<file path="src/rtl/pipe_stage_buf.sv">
// Pipeline stage register with valid/ready handshake and a 2-entry skid buffer.
// Optional performance counters are built only when PIPE_PERF_EN is defined.
module pipe_stage_buf #(
    parameter int                DATA_W    = 32,
    parameter logic [DATA_W-1:0] FLUSH_VAL = '0
`ifdef PIPE_PERF_EN
    ,
    parameter int                CNT_W     = 16
`endif
) (
    input  logic              CLK,
    input  logic              RST,
    input  logic              flush,
    input  logic              in_valid,
    output logic              in_ready,
    input  logic [DATA_W-1:0] in_data,
    output logic              out_valid,
    input  logic              out_ready,
    output logic [DATA_W-1:0] out_data,
    output logic [1:0]        occupancy
`ifdef PIPE_PERF_EN
    ,
    output logic [CNT_W-1:0]  stall_cnt,
    output logic [CNT_W-1:0]  flush_cnt
`endif
);

    typedef enum logic [1:0] {
        ST_EMPTY = 2'd0,
        ST_ONE   = 2'd1,
        ST_FULL  = 2'd2
    } state_e;

    state_e            state_q;
    state_e            state_d;
    logic [DATA_W-1:0] main_q;
    logic [DATA_W-1:0] main_d;
    logic [DATA_W-1:0] skid_q;
    logic [DATA_W-1:0] skid_d;
    logic              in_fire_s;
    logic              out_fire_s;

    // Ready depends only on the state register and reset, never on out_ready.
    assign in_ready   = (state_q != ST_FULL) & ~RST;
    assign out_valid  = (state_q != ST_EMPTY);
    assign out_data   = main_q;
    assign in_fire_s  = in_valid & in_ready;
    assign out_fire_s = out_valid & out_ready;

    // Occupancy decode from the state register.
    always_comb begin
        occupancy = 2'd0;
        case (state_q)
            ST_EMPTY: occupancy = 2'd0;
            ST_ONE:   occupancy = 2'd1;
            ST_FULL:  occupancy = 2'd2;
            default:  occupancy = 2'd0;
        endcase
    end

    // Next-state and storage update; flush overrides every handshake.
    always_comb begin
        state_d = state_q;
        main_d  = main_q;
        skid_d  = skid_q;
        if (flush) begin
            state_d = ST_EMPTY;
            main_d  = FLUSH_VAL;
        end else begin
            case (state_q)
                ST_EMPTY: begin
                    if (in_fire_s) begin
                        state_d = ST_ONE;
                        main_d  = in_data;
                    end else begin
                        state_d = ST_EMPTY;
                    end
                end
                ST_ONE: begin
                    if (in_fire_s && out_fire_s) begin
                        state_d = ST_ONE;
                        main_d  = in_data;
                    end else if (in_fire_s) begin
                        state_d = ST_FULL;
                        skid_d  = in_data;
                    end else if (out_fire_s) begin
                        state_d = ST_EMPTY;
                    end else begin
                        state_d = ST_ONE;
                    end
                end
                ST_FULL: begin
                    if (out_fire_s) begin
                        state_d = ST_ONE;
                        main_d  = skid_q;
                    end else begin
                        state_d = ST_FULL;
                    end
                end
                default: begin
                    state_d = ST_EMPTY;
                    main_d  = FLUSH_VAL;
                end
            endcase
        end
    end

    // State and payload registers with synchronous reset.
    always_ff @(posedge CLK) begin
        if (RST) begin
            state_q <= ST_EMPTY;
            main_q  <= FLUSH_VAL;
            skid_q  <= FLUSH_VAL;
        end else begin
            state_q <= state_d;
            main_q  <= main_d;
            skid_q  <= skid_d;
        end
    end

`ifdef PIPE_PERF_EN
    localparam logic [CNT_W-1:0] CNT_MAX = '1;
    localparam logic [CNT_W-1:0] CNT_ONE = {{(CNT_W-1){1'b0}}, 1'b1};

    // Saturating counters, cleared only by reset.
    always_ff @(posedge CLK) begin
        if (RST) begin
            stall_cnt <= {CNT_W{1'b0}};
            flush_cnt <= {CNT_W{1'b0}};
        end else begin
            if (out_valid && !out_ready && !flush && (stall_cnt != CNT_MAX)) begin
                stall_cnt <= stall_cnt + CNT_ONE;
            end
            if (flush && (state_q != ST_EMPTY) && (flush_cnt != CNT_MAX)) begin
                flush_cnt <= flush_cnt + CNT_ONE;
            end
        end
    end
`endif

endmodule

</file>
<file path="config.mk">
export PLATFORM = asap7
export DESIGN_NAME = pipe_stage_buf
export DESIGN_NICKNAME = d
export VERILOG_FILES = /design/src/rtl/pipe_stage_buf.sv
export SDC_FILE = /design/constraint.sdc
export NUM_CORES = 1
export LEC_CHECK = 0
export ABC_AREA = 1
export BUFFER_PORTS_ARGS = -buffer_cell BUFx2_ASAP7_75t_R
export CAP_MARGIN = 20
export CORE_ASPECT_RATIO = 0.9
export CORE_MARGIN = 1.5
export CORE_UTILIZATION = 45
export CORNER = WC
export CTS_CLUSTER_SIZE = 40
export DETAILED_ROUTE_END_ITERATION = 8
export MAX_ROUTING_LAYER = M5
export PLACE_DENSITY = 0.68
export SLEW_MARGIN = 10
export SYNTH_ARGS = -nofsm -noshare
export SYNTH_HDL_FRONTEND = slang
export SYNTH_SLANG_ARGS = --single-unit
</file>
<file path="constraint.sdc">
# times in ps, capacitances in fF
create_clock -name CLK -period 350 [get_ports CLK]
set_clock_uncertainty 10 [all_clocks]
set_input_delay 35 -clock CLK [delete_from_list [all_inputs] [get_ports CLK]]
set_output_delay 35 -clock CLK [all_outputs]
set_load 0.5 [all_outputs]
</file>
# Yosys cells after proc, flatten, opt, wreduce, memory -nomap -nowiden
# Index checks and enable logic that the tools add are counted.
[classes]
n_eq_ne = 6
n_mux = 11
bitwise_logic = 6
n_reduce_logical = 6
[ops]
columns = ["op", "count"]
rows = [
  ["2-to-1 mux 32 bit", 3],
  ["one-hot mux 32 bit (3 select lines)", 1],
  ["!= test 2 bit, second input constant", 4],
  ["2-to-1 mux 2 bit", 3],
  ["one-hot mux 2 bit (3 select lines)", 1],
  ["one-hot mux 2 bit (2 select lines)", 1],
  ["AND reduction 4 bit", 1],
  ["AND 1 bit", 3],
  ["inverter 1 bit", 3],
  ["AND reduction 3 bit", 1],
  ["== test 2 x 1 -> 1 bit, second input constant", 1],
  ["== test 2 bit, second input constant", 1],
  ["logical NOT 2 bit", 1],
  ["2-to-1 mux 1 bit", 2],
  ["nonzero test 2 bit", 1],
  ["OR reduction 2 bit", 1],
  ["logical AND 1 bit", 1],
]
[word_totals]
regBits = 66
in_bits = 37

# Logic depth before layout (Yosys ltp)
# Gate-level depths: netlist (run 1).
[depth]
ltp_word = 6
mapped_depth = 8
mapped_depth_nobuf = 7

# Worst setup path after synthesis (run 1)
# OpenSTA, ideal clock, no wires.
[synth_timing]
path_kind = "register -> register"
startpoint = "register state_q[0]"
endpoint = "register main_q[0] (netlist: out_data[0])"
setup_time_ps = 29.9
arrival_time_ps = 351.1
required_time_ps = 310.1
setup_slack_ps = -40.9
stages_incl_launch_ff = 8
path_buffers = 1
synth_period_minus_slack_ps = 390.9
cell_sequence = "DFFHQNx1 -> INVx1 -> OAI21x1 -> NOR2x1 -> NOR2x1 -> BUFx2 -> OAI21x1 -> AOI21x1"
[synth_via]
elab_chain_len = 6
word_cells_on_any_way = 14
classes_between = "6 x eq/ne; 1 x mux; 3 x bitwise; 4 x reduce/logical"
[synth_rtl]
columns = ["element", "line_no", "text"]
rows = [
  ["from (decl)", "34", "state_e state_q;"],
  ["from (signal assigned)", "115", "state_q <= state_d;"],
  ["!= test 2 bit", "44", "assign in_ready = (state_q != ST_FULL) & ~RST;"],
  ["AND 1 bit", "44", ""],
  ["AND 1 bit", "47", "assign in_fire_s = in_valid & in_ready;"],
  ["logical AND 1 bit", "80", "if (in_fire_s && out_fire_s) begin"],
  ["!= test 2 bit (no source line)", "-", ""],
  ["AND reduction 3 bit (no source line)", "-", ""],
  ["to (signal assigned)", "116", "main_q <= main_d;"],
  ["to (decl)", "36", "logic [DATA_W-1:0] main_q;"],
]
# Several ways; a longest one is shown, not always the timed one.
# A chain may end at the register's enable or synchronous reset.

# Worst setup path in the final report (run 1)
[layout_timing]
startpoint = "register state_q[1]"
endpoint = "register skid_q[15]"
[layout_via]
elab_chain_len = 6
word_cells_on_any_way = 9
classes_between = "2 x eq/ne; 4 x bitwise; 3 x reduce/logical"
[layout_rtl]
columns = ["element", "line_no", "text"]
rows = [
  ["!= test 2 bit", "44", ""],
  ["AND 1 bit", "44", ""],
  ["AND 1 bit", "47", ""],
  ["logical AND 1 bit", "80", ""],
  ["inverter 1 bit (no source line)", "-", ""],
  ["AND reduction 4 bit (no source line) (*)", "-", ""],
  ["to (signal assigned)", "117", "skid_q <= skid_d;"],
  ["to (decl)", "38", "logic [DATA_W-1:0] skid_q;"],
]
# Mark *: on every way between the ends. The rest lies on a longest branch, timed or not.

==> results, run 1 <==
- The starting density of the core is 0.459.
- The internal power of the cells is 0.257 mW.
- The first global-routing pass estimated 2040 um of wire.
- The number of synthesized register bits is 66.
- The warning count from the yosys run is 1.
- In this run, CTS created clock tree buffers numbering 9.
- The worst register-to-register path has a depth of 9.
- The clock tree from TritonCTS is built.
- The largest net degree at the start of global routing is 33.
- The post-synthesis instance area is 60.2 um^2.
- The final layout contains 649 nets.
- The max-slew violation count is 0.
- The commonest cells after synthesis are INVx1, AOI21x1, DFFHQNx1.
- The final route contains 4407 vias.
- The share of total power dissipated in sequential elements is 0.500.
- The net switching power figure is 0.101 mW.
- The congestion estimate from routability-driven global placement came to 0.550.
- The height of the die is 14.0 um.
- The post-detailed-route wirelength per cell is 1.80 um.
- The synthesized netlist net count is 493.
- The insertion delay to the later sink of the worst-skew pair is 90 ps.
- The filler cells instantiated in the layout total 706.
- The fraction of post-synthesis cell area in the top cell type by area is 0.320.
- The final hold slack is 4.67 ps.
- In the finished design, the share of the clock period the worst path needs comes to 1.09.
- The total of endpoints with negative setup slack in the final report is 67.
- The cell taking the most area after synthesis is DFFHQNx1.
- Summed over all layers, the routed wires come to 1250 um.
- The count of different cell masters after synthesis is 22.
- STA classifies the critical path startpoint as a register.
- IR analysis of the VDD net gives a maximum drop of 1660 uV.
- The most frequently used flop master after synthesis is DFFHQNx1.
- The clock group share of total power is 0.312.
- The final worst slack is -32.9 ps.
- The buffer depth of the longest clock path is 2.
- The die covers 212 um^2.
- The M4 wire length is 89 um.
- The fraction of layout instances using a drive strength above 1 is 0.371.
- The depth of the worst hold-timing path is 4.
- The synthesis-to-finish area growth is 30.8%.
- After synthesis, the cell types taking the most area are DFFHQNx1, NAND3x1, AOI21x1.
- Adding up every negative setup slack in the final design gives -1586 ps.
- The number of standard cells in the final layout excluding fillers is 697.
- After clock tree synthesis, the clock-pin slew on the worst setup and hold paths is 32 ps.
- The share of total power dissipated in combinational logic is 0.188.
- Yosys instantiated no cell more often than INVx1.
- The final-report hold violation count is 0.
- The via count of the first global-routing pass is 4304.
- The overall global routing resource usage is 0.0976.
- The type of the worst min-delay path is input pin to register.
- The half-perimeter wire length of the detailed placement result is 869 um.
- The number of instances in the synthesized netlist is 456.
- The arrival time of the worst setup path is 438 ps.
- Before antenna repair, the detailed router went through 2 iterations.
- For this design the static power due to leakage is 987 nW.
- The setup path with the least slack is of type register to register.
- The antenna diode instance count is 0.
- The checks that failed: negative setup slack.
- The length of routed wiring on M2 is 503 um.
- After routing the design area is 78.7 um^2.
- Max-cap violations in this run came to 0.
- The peak clock frequency supported by timing is 2.61 GHz.
- The initialized floorplan defines 40 standard-cell rows.
- The residual overflow from global routing is 0.
- The antenna violation net count after detailed routing is 0.
- Summed over all nets, wire length on M3 after detailed routing comes to 601 um.
- CTS placed an instance of BUFx4 at the clock tree root.
- Setup repair after global routing could not meet its margin everywhere.
- From left edge to right edge, the die measures 15.2 um.
- In this run the worst path has a maximum fanout of 6.
- The placeable core region is 131 um^2.
- The worst-case headroom to the max-slew limit is 0.407.
- The average vias per placed instance is 6.32.
- During I/O placement, the number of pins put on the boundary was 73.
- The DRC violation total after the first TritonRoute iteration is 55.
- The flow ran to the end, but the final reports show violations.
- Of the synthesized area, sequential elements account for 0.320.
- The transition at the pin with the smallest max-transition slack is 190 ps.
- The required time at the endpoint of the critical path is 405 ps.
- The placed cell area is 67.9 um^2.
- The power density of the placed cells is 4560 mW/mm^2.
- Clock tree synthesis found a total of 66 sinks.
- The type of destination of the critical path is a register.
- The post-detailed-route DRC marker count is 0.
- Buffers placed on the I/O ports in this run total 72.
- The clock period minus worst slack is 383 ps.
- After synthesis, the share of flip-flops with an asynchronous set or reset is 0.
- The number of instances in the placed design is 606.
- The number of H-tree levels is 3.
- The switching portion of total power is 0.282.
- A synthesized cell averages 0.132 um^2.
[power groups by stage]
stage	logic [mW]	clock network [mW]	registers (mW)
CTS	0.0643	0.113	0.179
floorplan	0.0390	0	0.186
global placement	0.0525	0	0.186
finish	0.0675	0.112	0.179
global route	0.0710	0.121	0.179
detailed placement	0.0527	0	0.186
[metrics by stage]
stage | utilization | power (mW) | setup WS [ps]
2_1_floorplan | - | 0.225 | -22.5
3_3_place_gp | 0.517 | 0.239 | -13.5
3_5_place_dp | 0.517 | 0.239 | -17.3
4_1_cts | 0.583 | 0.357 | -28.9
5_1_grt | 0.600 | 0.371 | -44.0
6_report | 0.600 | 0.359 | -32.9
[critical path, stage by stage, from the launching register on]
cell and delay [ps]:
DFFHQNx1 98, INVx3 21, BUFx6f 31, NOR2x2 18
NAND2x2 17, BUFx6f 28, NOR2x2 43, BUFx6f 50
NAND3x1 17, AOI21x1 21
[state kept, by name, indices dropped and copies added (netlist names)]
| name | count |
|---|---|
| skid_q | 32 |
| out_data | 32 |
| state_q | 2 |
[kinds of logic after synthesis]
family / share of synthesized area
and+or+nand+nor: 0.200
AOI/OAI and AO/OA: 0.335
DFF: 0.320
buffers and inverters: 0.144
xor gates and xnor gates: 0.00266
[area by class of cell]
type | instances | area, um^2 | share of cell area
multi-input combinational | 246 | 34.2 | 0.434
sequential | 66 | 19.2 | 0.244
timing repair buffer | 184 | 16.8 | 0.213
inverter | 105 | 4.74 | 0.0602
tap | 80 | 2.33 | 0.0296
clock buffer | 14 | 1.33 | 0.0168
clock inverter | 2 | 0.146 | 0.00185
[layer usage]
metal  up-vias  global-route usage  part of all wire
M2        2376               0.170              0.40
M7           -                   -                 0
M6           0                   -                 0
M1        1787                   -                 -
M4          55              0.0191             0.071
M3         189               0.144              0.48
M5           0              0.0331             0.046
[placed cells by master, fill, tap and decap left out, types with 2 or more instances in the layout]
cell type / count
AOI21x1: 67
BUFx12f: 10
BUFx2: 151
BUFx3: 8
BUFx4: 9
BUFx4f: 2
BUFx5: 3
BUFx6f: 14
DFFHQNx1: 66
INVx1: 100
INVx2: 2
INVx3: 4
NAND2x1: 3
NAND2x2: 7
NAND3x1: 51
NAND3x2: 13
NOR2x1: 3
NOR2x2: 2
OAI21x1: 65
OAI22x1: 32
[repair_timing]
action,CTS,global route
pin swaps,4,5
hold endpoints to repair,33,6
resized for setup,43,20
setup buffers,7,3
setup endpoints to repair,68,68
hold buffers,57,6
cloned,4,0
[final timing paths]
kind                                   from           to  slack [ps]
worst min-delay path            in_data[21]   skid_q[21]           5
worst max-delay path             state_q[1]   skid_q[15]         -33
worst max register to register   state_q[1]   skid_q[15]         -33
worst min register to register  out_data[7]  out_data[7]          83
Power figures use the tool's default switching activity.
==> run 2: changes to the inputs <==
--- a/config.mk
+++ b/config.mk
@@ -15,7 +15,7 @@
 export CTS_CLUSTER_SIZE = 40
 export DETAILED_ROUTE_END_ITERATION = 8
 export MAX_ROUTING_LAYER = M5
-export PLACE_DENSITY = 0.68
+export PLACE_DENSITY = 0.77
 export SLEW_MARGIN = 10
 export SYNTH_ARGS = -nofsm -noshare
 export SYNTH_HDL_FRONTEND = slang
==> constraint.sdc (replaced) <==
# times in ps, capacitances in fF
create_clock -name CLK -period 350 [get_ports CLK]
set_clock_uncertainty 10 [all_clocks]
set_input_delay 70 -clock CLK [delete_from_list [all_inputs] [get_ports CLK]]
set_output_delay 70 -clock CLK [all_outputs]
set_load 0.5 [all_outputs]
==> results, run 2 (synthesis gave the netlist of run 1 again) <==
- In the layout the commonest cells are INVx1, BUFx2, AOI21x1.
- The post-cts hold buffer count is 0 (-100%).
- The final-report hold violation count is 0 (unchanged).
- The finished layout cell area is 72.7 um^2 (-7.6%).
- The clock tree from TritonCTS is built.
- The detailed-routing iteration count for the pre-antenna-repair pass is 3 (+1).
- The worst setup path is launched from a register.
- The largest stage delay on the critical path is 101 ps (+3 ps).
- The placed cell area is 67.9 um^2 (unchanged).
- The buffering stage count on the worst path with inverters included came to 3 (-1).
- The peak fanout along the critical path is 4 (-2).
- The insertion delay to the later sink of the worst-skew pair came to 91 ps (about the same).
- The total of endpoints with negative setup slack in the final report is 70 (+4.5%).
- The transition at the pin with the smallest max-transition slack came to 204 ps (+14.3 ps).
- The clock period minus worst slack is 388 ps (+4.75 ps).
- The fraction of the core area covered by cells at the end of the flow is 0.554 (-0.0458).
- The post-detailed-route wirelength per cell is 1.97 um (+9.6%).
- The largest net degree at the start of global routing came to 33 (unchanged).
- The kind of cell with the highest combined delay along the critical path is flip-flops.
- The average vias per placed instance came to 6.72 (+6.4%).
- The critical path is of the register to output pin type.
- The total length of routed M3 wires is 589 um (-2.0%).
- The run finished, with violations left.
- The final clock period utilization by the worst path was 1.11 (+0.0136).
- The residual overflow from global routing is 0 (unchanged).
- The starting density of the core is 0.459 (unchanged).
- The last weighted congestion value of the routability-driven placer is 0.580 (+5.4%).
- The DRC violation total after the first TritonRoute iteration is 69 (+25%).
- The worst-case headroom to the max-slew limit came to 0.362 (-0.0448).
- The routed via count is 4270 (-3.1%).
- The horizontal extent of the die is 15.2 um (unchanged).
- The standby leakage power is 910 nW (-7.9%).
- The worst-case setup slack after placement is -23.1 ps (-5.75 ps).
- In this run the clock root is driven by a BUFx4.
- Setup repair after global routing could not meet its margin everywhere.
- The area of the die is 212 um^2 (unchanged).
- The max-cap check violation count is 0 (unchanged).
- The wire length reported by the detailed router was 1250 um (-0.16%).
- The count of input and output buffers is 72 (unchanged).
- The peak clock frequency supported by timing is 2.58 GHz (-1.2%).
- The number of nets in the layout came to 589 (-9.2%).
- STA classifies the critical path endpoint as an output pin.
- The antenna violation net count after detailed routing is 0 (unchanged).
- The overall global routing resource usage is 0.0948 (-0.00282).
- The max-slew violation count came to 0 (unchanged).
- The type of the worst min-delay path is input pin to register.
- The required time at the endpoint of the critical path came to 270 ps (-135 ps).
- The number of top-level pins is 73 (unchanged).
- The final hold slack is 9.22 ps (+4.55 ps).
- The fraction of layout instances using a drive strength above 1 is 0.285 (-0.0865).
- The M4 wire length came to 120 um (+35%).
- The largest individual stage delay along the critical path comes from the cell DFFHQNx1.
- The final reports fail on negative setup slack.
- The post-detailed-route DRC marker count is 0 (unchanged).
- The via count of the first global-routing pass is 4119 (-4.3%).
- The final worst slack came to -37.6 ps (-4.75 ps).
- The arrival time of the worst setup path is 308 ps (-130 ps).
- The half-perimeter wire length of the detailed placement result is 882 um (+1.5%).
- The wire length of the first global-routing pass is 1990 um (-2.8%).
- The number of core rows was 40 (unchanged).
- The buffer depth of the longest clock path is 2 (unchanged).
- The most common library cell in the layout ignoring fill and taps is INVx1.
- The worst-case vdd ir drop was 1740 uV (+5.0%).
- The clock sink total came to 66 (unchanged).
- The height of the die is 14.0 um (unchanged).
- The length of routed wiring on M2 was 469 um (-6.8%).
- The critical path goes through INVx3, AOI21x1, BUFx3, BUFx6f.
- The total negative slack is -1933 ps (-346 ps).
- The antenna diode instance count is 0 (unchanged).
- After detailed routing, no signal wire sits above M5.
- The number of H-tree levels is 3 (unchanged).
- The power density of the placed cells is 4970 mW/mm^2 (+9.1%).
- The clock transition at the registers of the reported paths is 32 ps (about the same).
- The placeable core region is 131 um^2 (unchanged).
- The TritonCTS buffer count is 9 (unchanged).
- The synthesis-to-finish area growth is 20.8%.
-- run 2: cell types whose count changed in the layout (fill, tap and decap cells not counted), moves of 3 or more --
cell     change
BUFx6f       +5
NAND3x2     -13
BUFx3        +6
BUFx12f      -5
BUFx2       -73
BUFx10       +3
NAND3x1     +13
-- run 2: area by class of cell --
class / instances / area [um^2]
fill: 633 / 58.5
multi-input combinational: 246 / 32.7
sequential: 66 / 19.2
timing repair buffer: 124 / 12.1
inverter: 105 / 4.75
tap: 80 / 2.33
clock buffer: 13 / 1.56
clock inverter: 1 / 0.0729
-- run 2: stage by stage --
stage / power (mW) / instances
after floorplan: 0.225 / 456
after global placement: 0.239 / 606
after detailed placement: 0.239 / 606
after CTS: 0.360 / 634
after global routing: 0.371 / 635
final: 0.362 / 635
-- run 2: report_power, final --
group / switching, mW / total, mW / internal (mW) / leakage (nW)
clock network: 0.0612 / 0.125 / 0.0638 / 28.2
logic: 0.0354 / 0.0572 / 0.0211 / 714
registers: 0.000737 / 0.179 / 0.178 / 167
-- run 2: path summary, 6_finish.rpt --
kind                              startpoint      endpoint  slack [ps]  cells after the start
worst min-delay path              in_data[3]     skid_q[3]           9                      3
worst min register to register  out_data[17]  out_data[17]          83                      3
worst max register to register    state_q[1]   out_data[1]         -38                      8
worst max-delay path              state_q[1]      in_ready         -38                      4
-- run 2: metal layers --
layer,track usage,vias to the layer above
M7,-,-
M6,-,0
M5,0.0331,0
M4,0.0228,55
M3,0.140,233
M2,0.160,2304
M1,-,1678
-- run 2: repair_timing --
action | in CTS | in global routing
gates resized for setup | 38 | 18
pin swaps | 6 | 12
cloned | 4 | 1
endpoints found under the setup margin | 69 | 70
setup buffers | 11 | 1
-- run 2: worst min-delay path: cells and delay by family --
kind	cells	cell delay [ps]
AO/OA/AOI/OAI	1	15
AND/OR/NAND/NOR	1	22
buffers and inverters	1	26
==> run 3: changes to the inputs <==
--- a/config.mk
+++ b/config.mk
@@ -6,7 +6,6 @@
 export NUM_CORES = 1
 export LEC_CHECK = 0
 export ABC_AREA = 1
-export BUFFER_PORTS_ARGS = -buffer_cell BUFx2_ASAP7_75t_R
 export CAP_MARGIN = 20
 export CORE_ASPECT_RATIO = 0.9
 export CORE_MARGIN = 1.5
@@ -14,8 +13,10 @@
 export CORNER = WC
 export CTS_CLUSTER_SIZE = 40
 export DETAILED_ROUTE_END_ITERATION = 8
+export DONT_BUFFER_PORTS = 1
 export MAX_ROUTING_LAYER = M5
-export PLACE_DENSITY = 0.77
+export PLACE_DENSITY = 0.71
+export SKIP_LAST_GASP = 1
 export SLEW_MARGIN = 10
 export SYNTH_ARGS = -nofsm -noshare
 export SYNTH_HDL_FRONTEND = slang
==> results, run 3 (synthesis gave the netlist of run 1 again) <==
- The insertion delay to the later sink of the worst-skew pair is 92 ps (about the same).
- The placeable core region was 131 um^2 (unchanged).
- Traced cell by cell, the critical path runs through BUFx3, BUFx6f, NAND2x2, BUFx3, BUFx6f.
- The clock tree root buffer cell is BUFx4.
- The finished layout cell area came to 72.6 um^2 (-0.20%).
- The routed via count is 4130 (-3.3%).
- Setup repair after global routing could not meet its margin everywhere.
- The transition at the pin with the smallest max-transition slack is 151 ps (-53.6 ps).
- The number of core rows came to 40 (unchanged).
- The kind of cell adding the most delay to the critical path is buffers and inverters.
- The number of H-tree levels is 3 (unchanged).
- The wire length of the first global-routing pass is 2040 um (+2.6%).
- The via count of the first global-routing pass is 3882 (-5.8%).
- The buffering stage count on the worst path with inverters included was 4 (+1).
- The synthesis-to-finish area growth is 20.6%.
- The area of the die is 212 um^2 (unchanged).
- The last weighted congestion value of the routability-driven placer came to 0.557 (-4.0%).
- The required time at the endpoint of the critical path is 270 ps (about the same).
- The buffer depth of the longest clock path came to 2 (unchanged).
- The number of top-level pins is 73 (unchanged).
- The startpoint type of the worst setup path is a register.
- The combinational cell fraction of total power is 0.145 (-0.013).
- The clock sink total came to 66 (unchanged).
- The post-detailed-route wirelength per cell is 2.13 um (+8.3%).
- The switching portion of total power is 0.269 (-0.000482).
- The TritonCTS buffer count is 9 (unchanged).
- The part of the power in registers is 0.464 (-0.032).
- The total of fill cells in the finished design was 662 (+4.6%).
- The number of nets in the layout is 564 (-4.2%).
- The starting density of the core is 0.459 (unchanged).
- The max-cap check violation count was 0 (unchanged).
- The largest stage delay on the critical path was 98 ps (-3 ps).
- The largest net degree at the start of global routing is 33 (unchanged).
- The kind of critical path is register to output pin.
- The top cell types in the final layout, fill and taps aside, are INVx1, AOI21x1, DFFHQNx1.
- The final worst slack is -48.5 ps (-10.9 ps).
- The net switching power figure was 0.104 mW (+6.5%).
- The checks that failed: negative setup slack.
- The startpoint identified for the worst register-to-register timing path is state_q[1].
- The overall global routing resource usage is 0.0998 (+0.00508).
- The standby leakage power came to 897 nW (-1.4%).
- The worst-case headroom to the max-slew limit is 0.529 (+0.167).
- TritonCTS built the clock tree.
- The peak fanout along the critical path was 2 (-2).
- The final-report hold violation count came to 0 (unchanged).
- The half-perimeter wire length of the detailed placement result is 847 um (-4.0%).
- STA classifies the critical path endpoint as an output pin.
- The final clock period utilization by the worst path is 1.14 (+0.0310).
- Tracing the worst setup path back leads to its startpoint at state_q[1].
- The detailed-routing iteration count for the pre-antenna-repair pass was 2 (-1).
- The average vias per placed instance is 6.75 (+0.36%).
- The horizontal extent of the die is 15.2 um (unchanged).
- The internal power of the cells is 0.281 mW (+6.8%).
- The power density of the placed cells is 5310 mW/mm^2 (+6.9%).
- The clock group share of total power is 0.391 (+0.045).
- The clock period minus worst slack came to 398 ps (+10.9 ps).
- In this run the most critical hold path is launched from in_data[0].
- The DRC violation total after the first TritonRoute iteration is 64 (-7.2%).
- The fraction of the core area covered by cells at the end of the flow was 0.553 (-0.00111).
- The antenna diode instance count was 0 (unchanged).
- The arrival time of the worst setup path was 318 ps (+11 ps).
- The worst-case vdd ir drop is 1920 uV (+10%).
- The peak clock frequency supported by timing is 2.51 GHz (-2.7%).
- The post-detailed-route DRC marker count is 0 (unchanged).
- The library cell used most frequently in the layout, excluding fill and tap cells, is INVx1.
- The residual overflow from global routing is 0 (unchanged).
- The placed cell area is 62.6 um^2 (-7.7%).
- The type of the worst min-delay path is input pin to register.
- The fraction of layout instances using a drive strength above 1 is 0.256 (-0.0290).
- The count of input and output buffers is 0 (-100%).
- The clock transition at the registers of the reported paths is 37 ps (+5 ps).
- The antenna violation net count after detailed routing is 0 (unchanged).
- The height of the die is 14.0 um (unchanged).
- The wire length reported by the detailed router was 1310 um (+4.4%).
- The slowest cell on the critical path is DFFHQNx1.
- The run finished, with violations left.
- The total of endpoints with negative setup slack in the final report is 69 (-1.4%).
- The max-slew violation count came to 0 (unchanged).
run 3: changes by cell type in the layout (fill, tap and decap cells not counted), sizes merged:
cell,change
BUF,-26
INV,+3
run 3: repair_timing:
action / in CTS / in global routing
setup buffers: 13 / 2
hold buffers: 35 / 4
gates cloned: 8 / 1
pin swaps: 10 / 5
endpoints found under the hold margin: 33 / 4
endpoints found under the setup margin: 68 / 70
run 3: worst register-to-register path: stages, from the launching register on:
cell and delay [ps]:
DFFHQNx1 98, BUFx3 42, BUFx3 32, OAI21x1 26, NOR2x2 30, NAND2x2 44
BUFx6f 46, OAI21x1 20, AOI21x1 21
run 3: power groups by stage:
stage	logic, mW	registers [mW]	clock network, mW
after floorplan	0.0390	0.186	0
after global placement	0.0363	0.186	0
after detailed placement	0.0366	0.186	0
after CTS	0.0540	0.179	0.152
after global routing	0.0585	0.179	0.157
final	0.0557	0.179	0.151
run 3: layer usage:
| layer | routed length, um | share of wire | vias up | GRT usage |
|---|---|---|---|---|
| M4 | 131 | 0.10 | 55 | 0.0248 |
| M5 | 60 | 0.046 | 0 | 0.0277 |
| M6 | 0 | 0 | 0 | - |
| M2 | 490 | 0.38 | 2227 | 0.169 |
| M7 | 0 | 0 | - | - |
| M1 | - | - | 1628 | - |
| M3 | 623 | 0.48 | 220 | 0.152 |
run 3: stage by stage:
stage / hold WS, ps / cells / total power, mW / setup TNS (ps) / worst slack [ps]
3_3_place_gp: 58.1 / 534 / 0.223 / -457 / -15.0
6_report: 4.58 / 612 / 0.386 / -2559 / -48.5
2_1_floorplan: 76.6 / 456 / 0.225 / -1317 / -22.5
3_5_place_dp: 58.6 / 534 / 0.223 / -690 / -17.6
5_1_grt: 0.354 / 612 / 0.395 / -3676 / -63.0
4_1_cts: 0.804 / 606 / 0.384 / -2599 / -49.3
run 3: path summary, 6_finish.rpt:
kind | depth (start not counted) | to | slack [ps]
worst max-delay path | 5 | out_valid | -48
worst max register to register | 8 | skid_q[24] | -42
worst min-delay path | 3 | skid_q[0] | 5
worst min register to register | 3 | out_data[25] | 86
run 3: final cells by class:
class,instances,area (um^2),area share
inverter,105,4.74,0.0653
clock buffer,12,1.76,0.0243
sequential,66,19.2,0.265
multi-input combinational,246,32.9,0.454
tap,80,2.33,0.0321
timing repair buffer,99,11.2,0.155
clock inverter,4,0.335,0.00462
